<file path="src/rtl/adc_pkg.sv">
// Shared types and helpers for the ADC lane serializer.
//   DEFAULT_WIDTH : default bits per I or Q sample
//   sample_t      : one sample at the default width
//   lane_idx_w()  : width of a lane index for a given lane count (never below 1)
package adc_pkg;

  localparam int unsigned DEFAULT_WIDTH = 16;

  typedef logic [DEFAULT_WIDTH-1:0] sample_t;

  function automatic int unsigned lane_idx_w(input int unsigned lanes);
    return (lanes > 1) ? $clog2(lanes) : 1;
  endfunction

endpackage

</file>
<file path="src/rtl/adc_word_fifo.sv">
// Generic synchronous circular FIFO with full/empty flags and the head word
// presented from registered storage (no flow-through from wr_data).
// Ports:
//   clkin   : clock, rising edge
//   resetn  : synchronous active-low reset, empties the FIFO
//   wr_en   : push wr_data (ignored while full)
//   wr_data : word to push
//   rd_en   : pop the head word (ignored while empty)
//   full    : DEPTH words held
//   empty   : no words held
//   head    : oldest word; only meaningful while !empty
module adc_word_fifo #(
  parameter int unsigned DW    = 64,
  parameter int unsigned DEPTH = 2
) (
  input  logic          clkin,
  input  logic          resetn,
  input  logic          wr_en,
  input  logic [DW-1:0] wr_data,
  input  logic          rd_en,
  output logic          full,
  output logic          empty,
  output logic [DW-1:0] head
);

  localparam int unsigned AW = (DEPTH > 1) ? $clog2(DEPTH) : 1;
  localparam logic [AW:0] PtrOne = (AW+1)'(1);

  // Pointers carry one extra wrap bit so full and empty are distinguishable.
  logic [AW:0]   wr_ptr_q, wr_ptr_d;
  logic [AW:0]   rd_ptr_q, rd_ptr_d;
  logic [DW-1:0] mem_q [DEPTH];
  logic          do_wr, do_rd;

  assign empty = (wr_ptr_q == rd_ptr_q);
  assign full  = (wr_ptr_q[AW] != rd_ptr_q[AW]) && (wr_ptr_q[AW-1:0] == rd_ptr_q[AW-1:0]);
  assign do_wr = wr_en && !full;
  assign do_rd = rd_en && !empty;
  assign head  = mem_q[rd_ptr_q[AW-1:0]];

  always_comb begin
    wr_ptr_d = wr_ptr_q;
    rd_ptr_d = rd_ptr_q;
    if (do_wr) wr_ptr_d = wr_ptr_q + PtrOne;
    if (do_rd) rd_ptr_d = rd_ptr_q + PtrOne;
  end

  always_ff @(posedge clkin) begin
    if (!resetn) begin
      wr_ptr_q <= '0;
      rd_ptr_q <= '0;
    end else begin
      wr_ptr_q <= wr_ptr_d;
      rd_ptr_q <= rd_ptr_d;
    end
  end

  // Storage needs no reset: it is only observed through head while non-empty.
  always_ff @(posedge clkin) begin
    if (resetn && do_wr) mem_q[wr_ptr_q[AW-1:0]] <= wr_data;
  end

endmodule

</file>
<file path="src/rtl/adc_lane_serializer.sv">
// Buffers parallel ADC words (LANES time-ordered I/Q pairs) and emits one I/Q
// pair per output beat, lane 0 first, over a valid/ready stream.
// Ports:
//   clkin, resetn          : clock and synchronous active-low reset
//   i_in, q_in, in_valid   : input word, lane k at [k*WIDTH +: WIDTH]
//   in_ready               : buffer has room (depends on state only)
//   i_out, q_out, out_lane : current pair and its lane index
//   out_last, out_valid    : last lane of a word / pair present
//   out_ready              : downstream accepts the pair
//   overflow, clear_ovf    : sticky drop flag and its clear (set wins)
//   sample_cnt             : accepted output pairs, wrapping
module adc_lane_serializer
  import adc_pkg::*;
#(
  parameter int unsigned WIDTH = DEFAULT_WIDTH,
  parameter int unsigned LANES = 2,
  parameter int unsigned DEPTH = 2,
  parameter int unsigned CNT_W = 32
) (
  input  logic                          clkin,
  input  logic                          resetn,
  input  logic [LANES*WIDTH-1:0]        i_in,
  input  logic [LANES*WIDTH-1:0]        q_in,
  input  logic                          in_valid,
  output logic                          in_ready,
  output logic [WIDTH-1:0]              i_out,
  output logic [WIDTH-1:0]              q_out,
  output logic [lane_idx_w(LANES)-1:0]  out_lane,
  output logic                          out_last,
  output logic                          out_valid,
  input  logic                          out_ready,
  output logic                          overflow,
  input  logic                          clear_ovf,
  output logic [CNT_W-1:0]              sample_cnt
);

  localparam int unsigned LW  = lane_idx_w(LANES);
  localparam int unsigned HW  = LANES * WIDTH;
  localparam logic [LW-1:0] LastLane = LW'(LANES - 1);

  logic [2*HW-1:0]  head;
  logic [HW-1:0]    head_i, head_q;
  logic             full, empty;
  logic [LW-1:0]    lane_q, lane_d;
  logic             ovf_q, ovf_d;
  logic [CNT_W-1:0] cnt_q, cnt_d;
  logic             last_lane, xfer, pop;
  logic [WIDTH-1:0] i_sel, q_sel;

  // Q occupies the upper half of each stored word.
  adc_word_fifo #(
    .DW    (2 * HW),
    .DEPTH (DEPTH)
  ) u_fifo (
    .clkin   (clkin),
    .resetn  (resetn),
    .wr_en   (in_valid),
    .wr_data ({q_in, i_in}),
    .rd_en   (pop),
    .full    (full),
    .empty   (empty),
    .head    (head)
  );

  assign head_i    = head[HW-1:0];
  assign head_q    = head[2*HW-1:HW];
  assign in_ready  = !full;
  assign out_valid = !empty;
  assign last_lane = (lane_q == LastLane);
  assign xfer      = out_valid && out_ready;
  assign pop       = xfer && last_lane;

  always_comb begin
    i_sel = '0;
    q_sel = '0;
    for (int k = 0; k < LANES; k++) begin
      if (lane_q == LW'(k)) begin
        i_sel = head_i[k*WIDTH +: WIDTH];
        q_sel = head_q[k*WIDTH +: WIDTH];
      end
    end
  end

  // Gate with out_valid so an empty buffer shows zeros, not stale storage.
  assign i_out      = out_valid ? i_sel : '0;
  assign q_out      = out_valid ? q_sel : '0;
  assign out_lane   = lane_q;
  assign out_last   = out_valid && last_lane;
  assign overflow   = ovf_q;
  assign sample_cnt = cnt_q;

  always_comb begin
    lane_d = lane_q;
    cnt_d  = cnt_q;
    ovf_d  = ovf_q;
    if (xfer) begin
      lane_d = last_lane ? '0 : lane_q + LW'(1);
      cnt_d  = cnt_q + CNT_W'(1);
    end
    if (in_valid && !in_ready) ovf_d = 1'b1;
    else if (clear_ovf)        ovf_d = 1'b0;
  end

  always_ff @(posedge clkin) begin
    if (!resetn) begin
      lane_q <= '0;
      ovf_q  <= 1'b0;
      cnt_q  <= '0;
    end else begin
      lane_q <= lane_d;
      ovf_q  <= ovf_d;
      cnt_q  <= cnt_d;
    end
  end

endmodule

</file>
<file path="config.mk">
export PLATFORM = asap7
export DESIGN_NAME = adc_lane_serializer
export DESIGN_NICKNAME = d
export VERILOG_FILES = /design/src/rtl/adc_pkg.sv /design/src/rtl/adc_word_fifo.sv /design/src/rtl/adc_lane_serializer.sv
export SDC_FILE = /design/constraint.sdc
export NUM_CORES = 1
export LEC_CHECK = 0
export BUFFER_PORTS_ARGS = -buffer_cell BUFx2_ASAP7_75t_R
export CAP_MARGIN = 20
export CORE_UTILIZATION = 51
export CORNER = BC
export DETAILED_ROUTE_END_ITERATION = 10
export GPL_ROUTABILITY_DRIVEN = 0
export PLACE_DENSITY_LB_ADDON = 0.25
export SYNTH_ARGS = -nofsm -noshare
export SYNTH_HDL_FRONTEND = slang
export SYNTH_SLANG_ARGS = --single-unit
</file>
<file path="constraint.sdc">
# times in ps, capacitances in fF
create_clock -name clkin -period 350 [get_ports clkin]
set_input_delay 70 -clock clkin [delete_from_list [all_inputs] [get_ports clkin]]
set_output_delay 70 -clock clkin [all_outputs]
set_load 1 [all_outputs]
</file>
==> impl_metrics.py, run 1 <==
metrics = {
    "synthesis": {
        "synth_cell_types": 28,
        "yosys_warnings": 1,
        "synth_nets": 956,
        "syn_area_um2": 112,
        "ys_seq_elements": 167,
        "postSynth.asyncResetShare_pct": 0,
        "synth_sequential_area_ratio_pct": 43.3,
        "avgSynthCellArea_um2": 0.127,
        "netlist_instances": 887,
        "synth_ff_type": "DFFHQNx1",
    },
    "clock_tree": {
        "clock-root-buffer": "BUFx4",
        "clock_latency_ps": 63,
        "cts-hold-fix-buffers": 0,
        "cts-htree-levels": 4,
        "clock-sinks": 167,
        "cts_resized": 0,
        "cts_setup_buffers": 0,
        "numCtsBuffers": 17,
        "clk_pin_slew_ps": 14,
        "cts_tree": "done",
        "clockBufferDepth": 2,
    },
    "floorplanning": {
        "die_y_um": 16.9,
        "die_area_um2": 284,
        "boundaryPins": 138,
        "coreArea_um2": 216,
        "die_x_um": 16.9,
        "start_util_pct": 52.1,
        "rows": 54,
    },
    "layout": {
        "diodes": 0,
        "most-common-layout-cells": "DFFHQNx1, BUFx2, AO21x1, NOR2x1, INVx1",
        "area_growth_pct": 13.8,
        "nets": 1067,
        "final_cells": 1118,
        "layout_commonest_cell": "DFFHQNx1",
        "drive_above_1_share_pct": 34.2,
    },
    "global_routing": {
        "grt_usage_pct": 8.79,
        "grt_first_pass_wirelength_um": 3240,
        "grt-ovfl-total": 0,
        "grt_max_degree": 44,
        "grt_pass1_vias": 6915,
    },
    "routing": {
        "num_vias": 7328,
        "vias_per_cell": 6.55,
        "final_antenna_net_count": 0,
        "drc": 0,
        "avgRoutedWirePerCell_um": 1.79,
        "wl_um": 2000,
        "dr.pass1.iters": 3,
        "drt_iter0_drc": 178,
    },
    "timing": {
        "finClkSkew_ps": 4.33,
        "period_share_pct": 92.8,
        "timing.fmax_ghz": 3.08,
        "slew_headroom_pct": 68.5,
        "worst_pin_slew_ps": 101,
        "fin_ws_ps": 25.3,
        "final-setup-viol-count": 0,
        "hold_viol": 0,
        "drv_slew": 0,
        "rsz0062_at_grt": "false",
        "setup_tns_ps": 0,
        "whs_ps": 20.4,
        "layout_min_cycle_time_ps": 325,
    },
    "job": {
        "maxCapViolCount": 0,
    },
    "setup_path": {
        "critical_path_required_ps": 280,
        "path_class": "flop to output port",
        "crit_path_end_kind": "output port",
        "start_kind": "flop",
        "r2r_cells": 6,
        "worst-path-max-fanout": 41,
        "cp.arrival_ps": 255,
    },
    "placement": {
        "port_buffers": 137,
        "placed_cells": 1087,
        "dp_hpwl_um": 1360,
        "post-place-ws_ps": 97.1,
    },
    "power": {
        "finalPower_w": 0.00256,
        "cellPowerDensity_nw_per_um2": 20000,
        "p_leak_nw": 79.6,
        "ir_worst_vdd_mv": 5.89,
    },
    "min_path": {
        "worst_hold_path_type": "input pin to flop",
        "min_path_cells": 2,
    },
    "outcome": {
        "status": "completed",
    },
}
-- synthesized netlist by cell type, types with 17 or more instances --
cell | n | area share, %
DFFHQNx1 | 167 | 43
AO21x1 | 129 | 10
NOR2x1 | 129 | 10
INVx1 | 102 | 4.0
NAND2x1 | 68 | 5.3
OA211x2 | 65 | 6.7
BUFx2 | 40 | 2.6
OA21x2 | 34 | 3.1
AND2x2 | 23 | 1.8
BUFx3 | 18 | 1.4
OR4x1 | 17 | 1.5
-- worst max-delay path: stages (launching register included) --
cell and delay [ps]:
DFFHQNx3 72, BUFx6f 32, OA211x2 37, OA21x2 17, BUFx2 14
-- area by class of cell --
class	instances	area [µm²]
fillers	1219	87.7
multi-input cells	559	54.9
flip-flops and latches	167	48.7
repair buffers	151	11.6
inverters	102	4.46
clock buffers	22	4.34
well taps	108	3.15
clock inverters	9	0.773
-- sequential cells by signal, summed over array words and instances, names as in the netlist, named ones only --
register and count:
overflow 1, u_fifo.rd_ptr_q 2, sample_cnt 32, u_fifo.mem_q 128
u_fifo.wr_ptr_q 2, out_lane 1
-- metrics by stage --
| step | instance area, µm² | utilization (%) |
|---|---|---|
| 4_1_cts | 128 | 59.3 |
| 3_5_place_dp | 123 | 57.0 |
| 3_3_place_gp | 123 | 57.0 |
| 6_report | 128 | 59.3 |
| 2_1_floorplan | 112 | - |
| 5_1_grt | 128 | 59.3 |
-- power breakdown --
| part | total, W | leakage (nW) | switching, W | internal [W] |
|---|---|---|---|---|
| clock network | 0.000642 | 4.68 | 0.000282 | 0.000359 |
| logic | 0.000685 | 48.6 | 0.000275 | 0.000410 |
| registers | 0.00123 | 26.4 | 0.000157 | 0.00108 |
| total | 0.00256 | 79.6 | 0.000715 | 0.00185 |
-- layer usage --
metal | track usage, % | part of all wire [%] | wire, µm
M2 | 20.0 | 41 | 815
M3 | 16.8 | 46 | 913
M4 | 3.35 | 9.2 | 183
M5 | 2.98 | 4.4 | 87
M6 | 0 | 0 | 0
M7 | 0 | 0 | 0
-- kinds of logic (layout without fill, tap and decap cells) --
group	Yosys count	after routing	share of synthesized area, %
buffers and inverters	161	284	8.09
AOI/OAI and AO/OA	243	243	21.5
DFF	167	167	43.3
xor gates and xnor gates	26	26	3.82
and+or+nand+nor	290	290	23.3
-- path summary, 6_finish.rpt --
| kind | startpoint | endpoint | slack, ps |
|---|---|---|---|
| min | q_in[8] | u_fifo.mem_q[1][40] | 20 |
| min reg2reg | sample_cnt[30] | sample_cnt[31] | 44 |
| max reg2reg | u_fifo.wr_ptr_q[0] | u_fifo.mem_q[1][28] | 103 |
| max | flop | i_out[13] | 25 |
(Power assumes the default switching activity.)
==> run 2: changes to the inputs <==
--- a/config.mk
+++ b/config.mk
@@ -11,6 +11,7 @@
 export CORNER = BC
 export DETAILED_ROUTE_END_ITERATION = 10
 export GPL_ROUTABILITY_DRIVEN = 0
+export MAX_ROUTING_LAYER = M5
 export PLACE_DENSITY_LB_ADDON = 0.25
 export SYNTH_ARGS = -nofsm -noshare
 export SYNTH_HDL_FRONTEND = slang
==> impl_metrics.py, run 2 (synthesis gave the netlist of run 1 again) <==
metrics = {
    "power": {
        "p_seq_share_pct": 45.6,
        "cellPowerDensity_nw_per_um2": 20900,
        "p_comb_share_pct": 25.4,
        "p_leak_nw": 80.8,
        "ir_worst_vdd_mv": 5.35,
        "intPower_w": 0.00197,
        "swShare_pct": 27.1,
        "clockPowerShare_pct": 29.1,
        "p_switching_w": 0.000734,
    },
    "floorplanning": {
        "die_area_um2": 284,
        "rows": 54,
        "die_x_um": 16.9,
        "boundaryPins": 138,
        "coreArea_um2": 216,
        "die_y_um": 16.9,
        "start_util_pct": 52.1,
    },
    "outcome": {
        "status": "completed",
    },
    "routing": {
        "dr.pass1.iters": 4,
        "drt_iter0_drc": 170,
        "vias_per_cell": 6.72,
        "wirelength_m2_um": 848,
        "wl_um": 2010,
        "final_antenna_net_count": 0,
        "m4_length_um": 163,
        "num_vias": 7524,
        "dr_wl_m3_um": 920,
        "drc": 0,
        "avgRoutedWirePerCell_um": 1.80,
    },
    "setup_path": {
        "r2r_cells": 6,
        "start_kind": "flop",
        "path_class": "flop to output port",
        "worst-path-max-fanout": 88,
        "r2r-end": "u_fifo.mem_q[0][53]",
        "critical_path_required_ps": 280,
        "cp.arrival_ps": 253,
        "crit_path_end_kind": "output port",
        "worstPathCellList": "BUFx6f, OA211x2, OA21x2, BUFx2",
        "crit_path_top_delay_cell": "DFFHQNx3",
        "cp_slowest_stage_delay_ps": 50,
        "ff2ff_setup_slack_ps": 103,
        "rr_startpoint": "u_fifo.wr_ptr_q[0]",
    },
    "layout": {
        "ff_latch_area_um2": 48.7,
        "multiInputGateArea_um2": 54.9,
        "utilization_pct": 60.1,
        "final_cells": 1120,
        "nets": 1068,
        "num-fill-cells": 1196,
        "drive_above_1_share_pct": 34.3,
        "area_growth_pct": 15.2,
        "largest_reg_flops": 128,
        "diodes": 0,
        "layout_commonest_cell": "DFFHQNx1",
        "most-common-layout-cells": "DFFHQNx1, BUFx2, AO21x1, NOR2x1, INVx1",
    },
    "timing": {
        "worst_pin_slew_ps": 134,
        "period_share_pct": 92.2,
        "setup_tns_ps": 0,
        "timing.fmax_ghz": 3.10,
        "slew_headroom_pct": 58.2,
        "layout_min_cycle_time_ps": 323,
        "hold_viol": 0,
        "final-setup-viol-count": 0,
        "fin_ws_ps": 27.4,
        "finClkSkew_ps": 4.63,
        "drv_slew": 0,
        "rsz0062_at_grt": "false",
    },
    "placement": {
        "port_buffers": 137,
        "placed_cells": 1088,
        "dp_hpwl_um": 1370,
        "post-place-ws_ps": 101,
    },
    "global_routing": {
        "grt_pass1_vias": 6958,
        "grt_usage_pct": 11.3,
        "grt_max_degree": 89,
        "grt-ovfl-total": 0,
        "grt_first_pass_wirelength_um": 3220,
    },
    "clock_tree": {
        "clock-sinks": 167,
        "cts_setup_buffers": 0,
        "cts_resized": 0,
        "clock-root-buffer": "BUFx4",
        "cts-hold-fix-buffers": 0,
        "clock_latency_ps": 63,
        "numCtsBuffers": 17,
        "clk_pin_slew_ps": 14,
        "clockBufferDepth": 2,
        "cts_tree": "done",
        "cts-htree-levels": 4,
    },
    "min_path": {
        "min_path_cells": 2,
        "holdPathEnd": "u_fifo.mem_q[1][45]",
        "worst_hold_path_type": "input pin to flop",
        "hp-start": "q_in[13]",
    },
    "job": {
        "maxCapViolCount": 0,
    },
}
==> run 2: area by class of cell <==
type	count	share of cell area (%)
clock buffers	26	4.49
clock inverters	6	0.686
inverters	102	3.44
multi-input cells	559	42.4
flip-flops and latches	167	37.6
well taps	108	2.43
repair buffers	152	8.95
==> run 2: layer usage <==
layer	global-route usage, %	share of wire, %	vias to the layer above
M7	-	0	-
M6	-	0	0
M5	2.87	4.0	0
M4	2.87	8.1	96
M3	16.4	46	315
M2	20.7	42	3993
M1	-	-	3120
==> run 2: critical path: cells and delay by family (launching register included) <==
| family | cells | cell delay (ps) |
|---|---|---|
| flops | 1 | 50 |
| compound gates | 2 | 64 |
| buf+inv | 2 | 45 |
==> run 2: how the worst max path moves through the flow <==
stage | from | end | slack [ps] | cells after the start
after detailed placement | resetn | u_fifo.mem_q[0][33] | 101 | 5
after global placement | resetn | u_fifo.mem_q[0][33] | 101 | 5
after CTS | out_lane | i_out[2] | 39 | 5
after global routing | flop | q_out[1] | 25 | 4
after floorplan | u_fifo.wr_ptr_q[0] | q_out[10] | 136 | 4
final | flop | i_out[11] | 27 | 4
==> run 2: power groups by stage <==
| stage | clock, W | sequential, W | combinational (W) |
|---|---|---|---|
| after floorplan | 0 | 0.00125 | 0.000593 |
| after global placement | 0 | 0.00126 | 0.000681 |
| after detailed placement | 0 | 0.00126 | 0.000687 |
| after CTS | 0.000790 | 0.00123 | 0.000690 |
| after global routing | 0.000813 | 0.00124 | 0.000725 |
| final | 0.000786 | 0.00123 | 0.000686 |
==> run 2: through the flow <==
| step | hold WS, ps | cell area [µm²] | power [W] |
|---|---|---|---|
| after global placement | 45.2 | 123 | 0.00194 |
| after floorplan | 44.0 | 112 | 0.00184 |
| after CTS | 16.9 | 130 | 0.00271 |
| final | 19.7 | 130 | 0.00270 |
| after global routing | 15.5 | 130 | 0.00278 |
| after detailed placement | 45.5 | 123 | 0.00194 |
==> run 3: changes to the inputs <==
--- a/config.mk
+++ b/config.mk
@@ -12,7 +12,7 @@
 export DETAILED_ROUTE_END_ITERATION = 10
 export GPL_ROUTABILITY_DRIVEN = 0
 export MAX_ROUTING_LAYER = M5
-export PLACE_DENSITY_LB_ADDON = 0.25
+export PLACE_DENSITY = 0.74
 export SYNTH_ARGS = -nofsm -noshare
 export SYNTH_HDL_FRONTEND = slang
 export SYNTH_SLANG_ARGS = --single-unit
==> impl_metrics.py, run 3 (synthesis gave the netlist of run 1 again) <==
metrics = {
    "layout": {
        "multiInputGateArea_um2": 54.9,
        "layout_commonest_cell": "DFFHQNx1",
        "nets": 1066,
        "ff_latch_area_um2": 48.7,
        "drive_above_1_share_pct": 34.2,
        "diodes": 0,
        "area_growth_pct": 14.9,
        "largest_reg_flops": 128,
        "most-common-layout-cells": "DFFHQNx1, BUFx2, AO21x1, NOR2x1, INVx1",
        "num-fill-cells": 1176,
    },
    "clock_tree": {
        "numCtsBuffers": 17,
        "clk_pin_slew_ps": 15,
        "cts_setup_buffers": 0,
        "clock-root-buffer": "BUFx4",
        "cts-htree-levels": 4,
        "cts-hold-fix-buffers": 0,
        "cts_tree": "done",
        "clockBufferDepth": 2,
        "clock-sinks": 167,
        "clock_latency_ps": 63,
        "cts_resized": 0,
    },
    "power": {
        "p_leak_nw": 80.5,
        "p_switching_w": 0.000731,
        "swShare_pct": 27.5,
        "cellPowerDensity_nw_per_um2": 20600,
        "ir_worst_vdd_mv": 4.98,
        "p_seq_share_pct": 46.4,
        "intPower_w": 0.00193,
        "p_comb_share_pct": 25.8,
        "clockPowerShare_pct": 27.8,
    },
    "setup_path": {
        "cp.arrival_ps": 260,
        "path_class": "flop to output port",
        "crit_path_end_kind": "output port",
        "ff2ff_setup_slack_ps": 106,
        "critical_path_required_ps": 280,
        "worst-path-max-fanout": 54,
        "start_kind": "flop",
    },
    "floorplanning": {
        "die_area_um2": 284,
        "die_y_um": 16.9,
        "die_x_um": 16.9,
        "rows": 54,
        "coreArea_um2": 216,
        "boundaryPins": 138,
        "start_util_pct": 52.1,
    },
    "timing": {
        "slew_headroom_pct": 64.9,
        "rsz0062_at_grt": "false",
        "timing.fmax_ghz": 3.03,
        "layout_min_cycle_time_ps": 330,
        "drv_slew": 0,
        "hold_viol": 0,
        "period_share_pct": 94.3,
        "worst_pin_slew_ps": 112,
        "setup_tns_ps": 0,
        "whs_ps": 20.8,
        "finClkSkew_ps": 4.74,
        "final-setup-viol-count": 0,
    },
    "routing": {
        "wl_um": 2020,
        "final_antenna_net_count": 0,
        "drc": 0,
        "dr.pass1.iters": 4,
        "num_vias": 7406,
        "drt_iter0_drc": 191,
        "vias_per_cell": 6.62,
        "avgRoutedWirePerCell_um": 1.80,
    },
    "global_routing": {
        "grt_use_m4_pct": 2.92,
        "grtUsagem2_pct": 21.0,
        "grt_busiest_layer": "M2",
        "grt_max_degree": 66,
        "use_m3_pct": 16.0,
        "grt-ovfl-total": 0,
        "grt_usage_pct": 11.4,
        "grt_pass1_vias": 6918,
        "grt_first_pass_wirelength_um": 3240,
    },
    "placement": {
        "port_buffers": 137,
        "dp_hpwl_um": 1390,
    },
    "min_path": {
        "worst_hold_path_type": "input pin to flop",
    },
    "job": {
        "maxCapViolCount": 0,
    },
    "outcome": {
        "status": "completed",
    },
}
[run 3: path summary, 6_finish.rpt]
path	from	endpoint	cells after the start
worst min-delay path	q_in[25]	u_fifo.mem_q[0][57]	2
worst max register to register	u_fifo.wr_ptr_q[0]	u_fifo.mem_q[1][51]	6
worst min register to register	sample_cnt[30]	sample_cnt[31]	2
worst max-delay path	flop	i_out[5]	4
[run 3: critical path, stage by stage (launching register included)]
cell and delay, ps:
DFFHQNx3 64, BUFx6f 26, OA211x2 45, OA21x2 18
BUFx2 13
[run 3: per-layer routing]
| layer | routed length [µm] | vias up |
|---|---|---|
| M1 | - | 3115 |
| M2 | 874 | 3859 |
| M3 | 897 | 334 |
| M4 | 154 | 98 |
| M5 | 90 | 0 |
| M6 | 0 | 0 |
| M7 | 0 | - |
[run 3: power by group through the flow]
stage          Sequential, W  Combinational [W]  Clock [W]
6_report             0.00123           0.000686   0.000741
5_1_grt              0.00125           0.000725   0.000771
4_1_cts              0.00124           0.000690   0.000751
3_5_place_dp         0.00126           0.000687          0
2_1_floorplan        0.00125           0.000593          0
3_3_place_gp         0.00126           0.000683          0
[run 3: cell type report]
class	instances	share of cell area, %
tap	108	2.44
sequential	167	37.7
inverter	102	3.45
multi-input combinational	559	42.5
timing repair buffer	150	8.92
clock inverter	8	0.970
clock buffer	24	4.06
[run 3: stage by stage]
step / setup slack (ps) / util [%] / area [µm²] / total power [W] / instances
after floorplan: 136 / - / 112 / 0.00184 / 887
after global placement: 97.3 / 56.9 / 123 / 0.00194 / 1086
after detailed placement: 94.4 / 56.9 / 123 / 0.00194 / 1086
after CTS: 26.8 / 59.9 / 129 / 0.00268 / 1118
after global routing: 17.0 / 59.9 / 129 / 0.00274 / 1118
final: 19.9 / 59.9 / 129 / 0.00266 / 1118
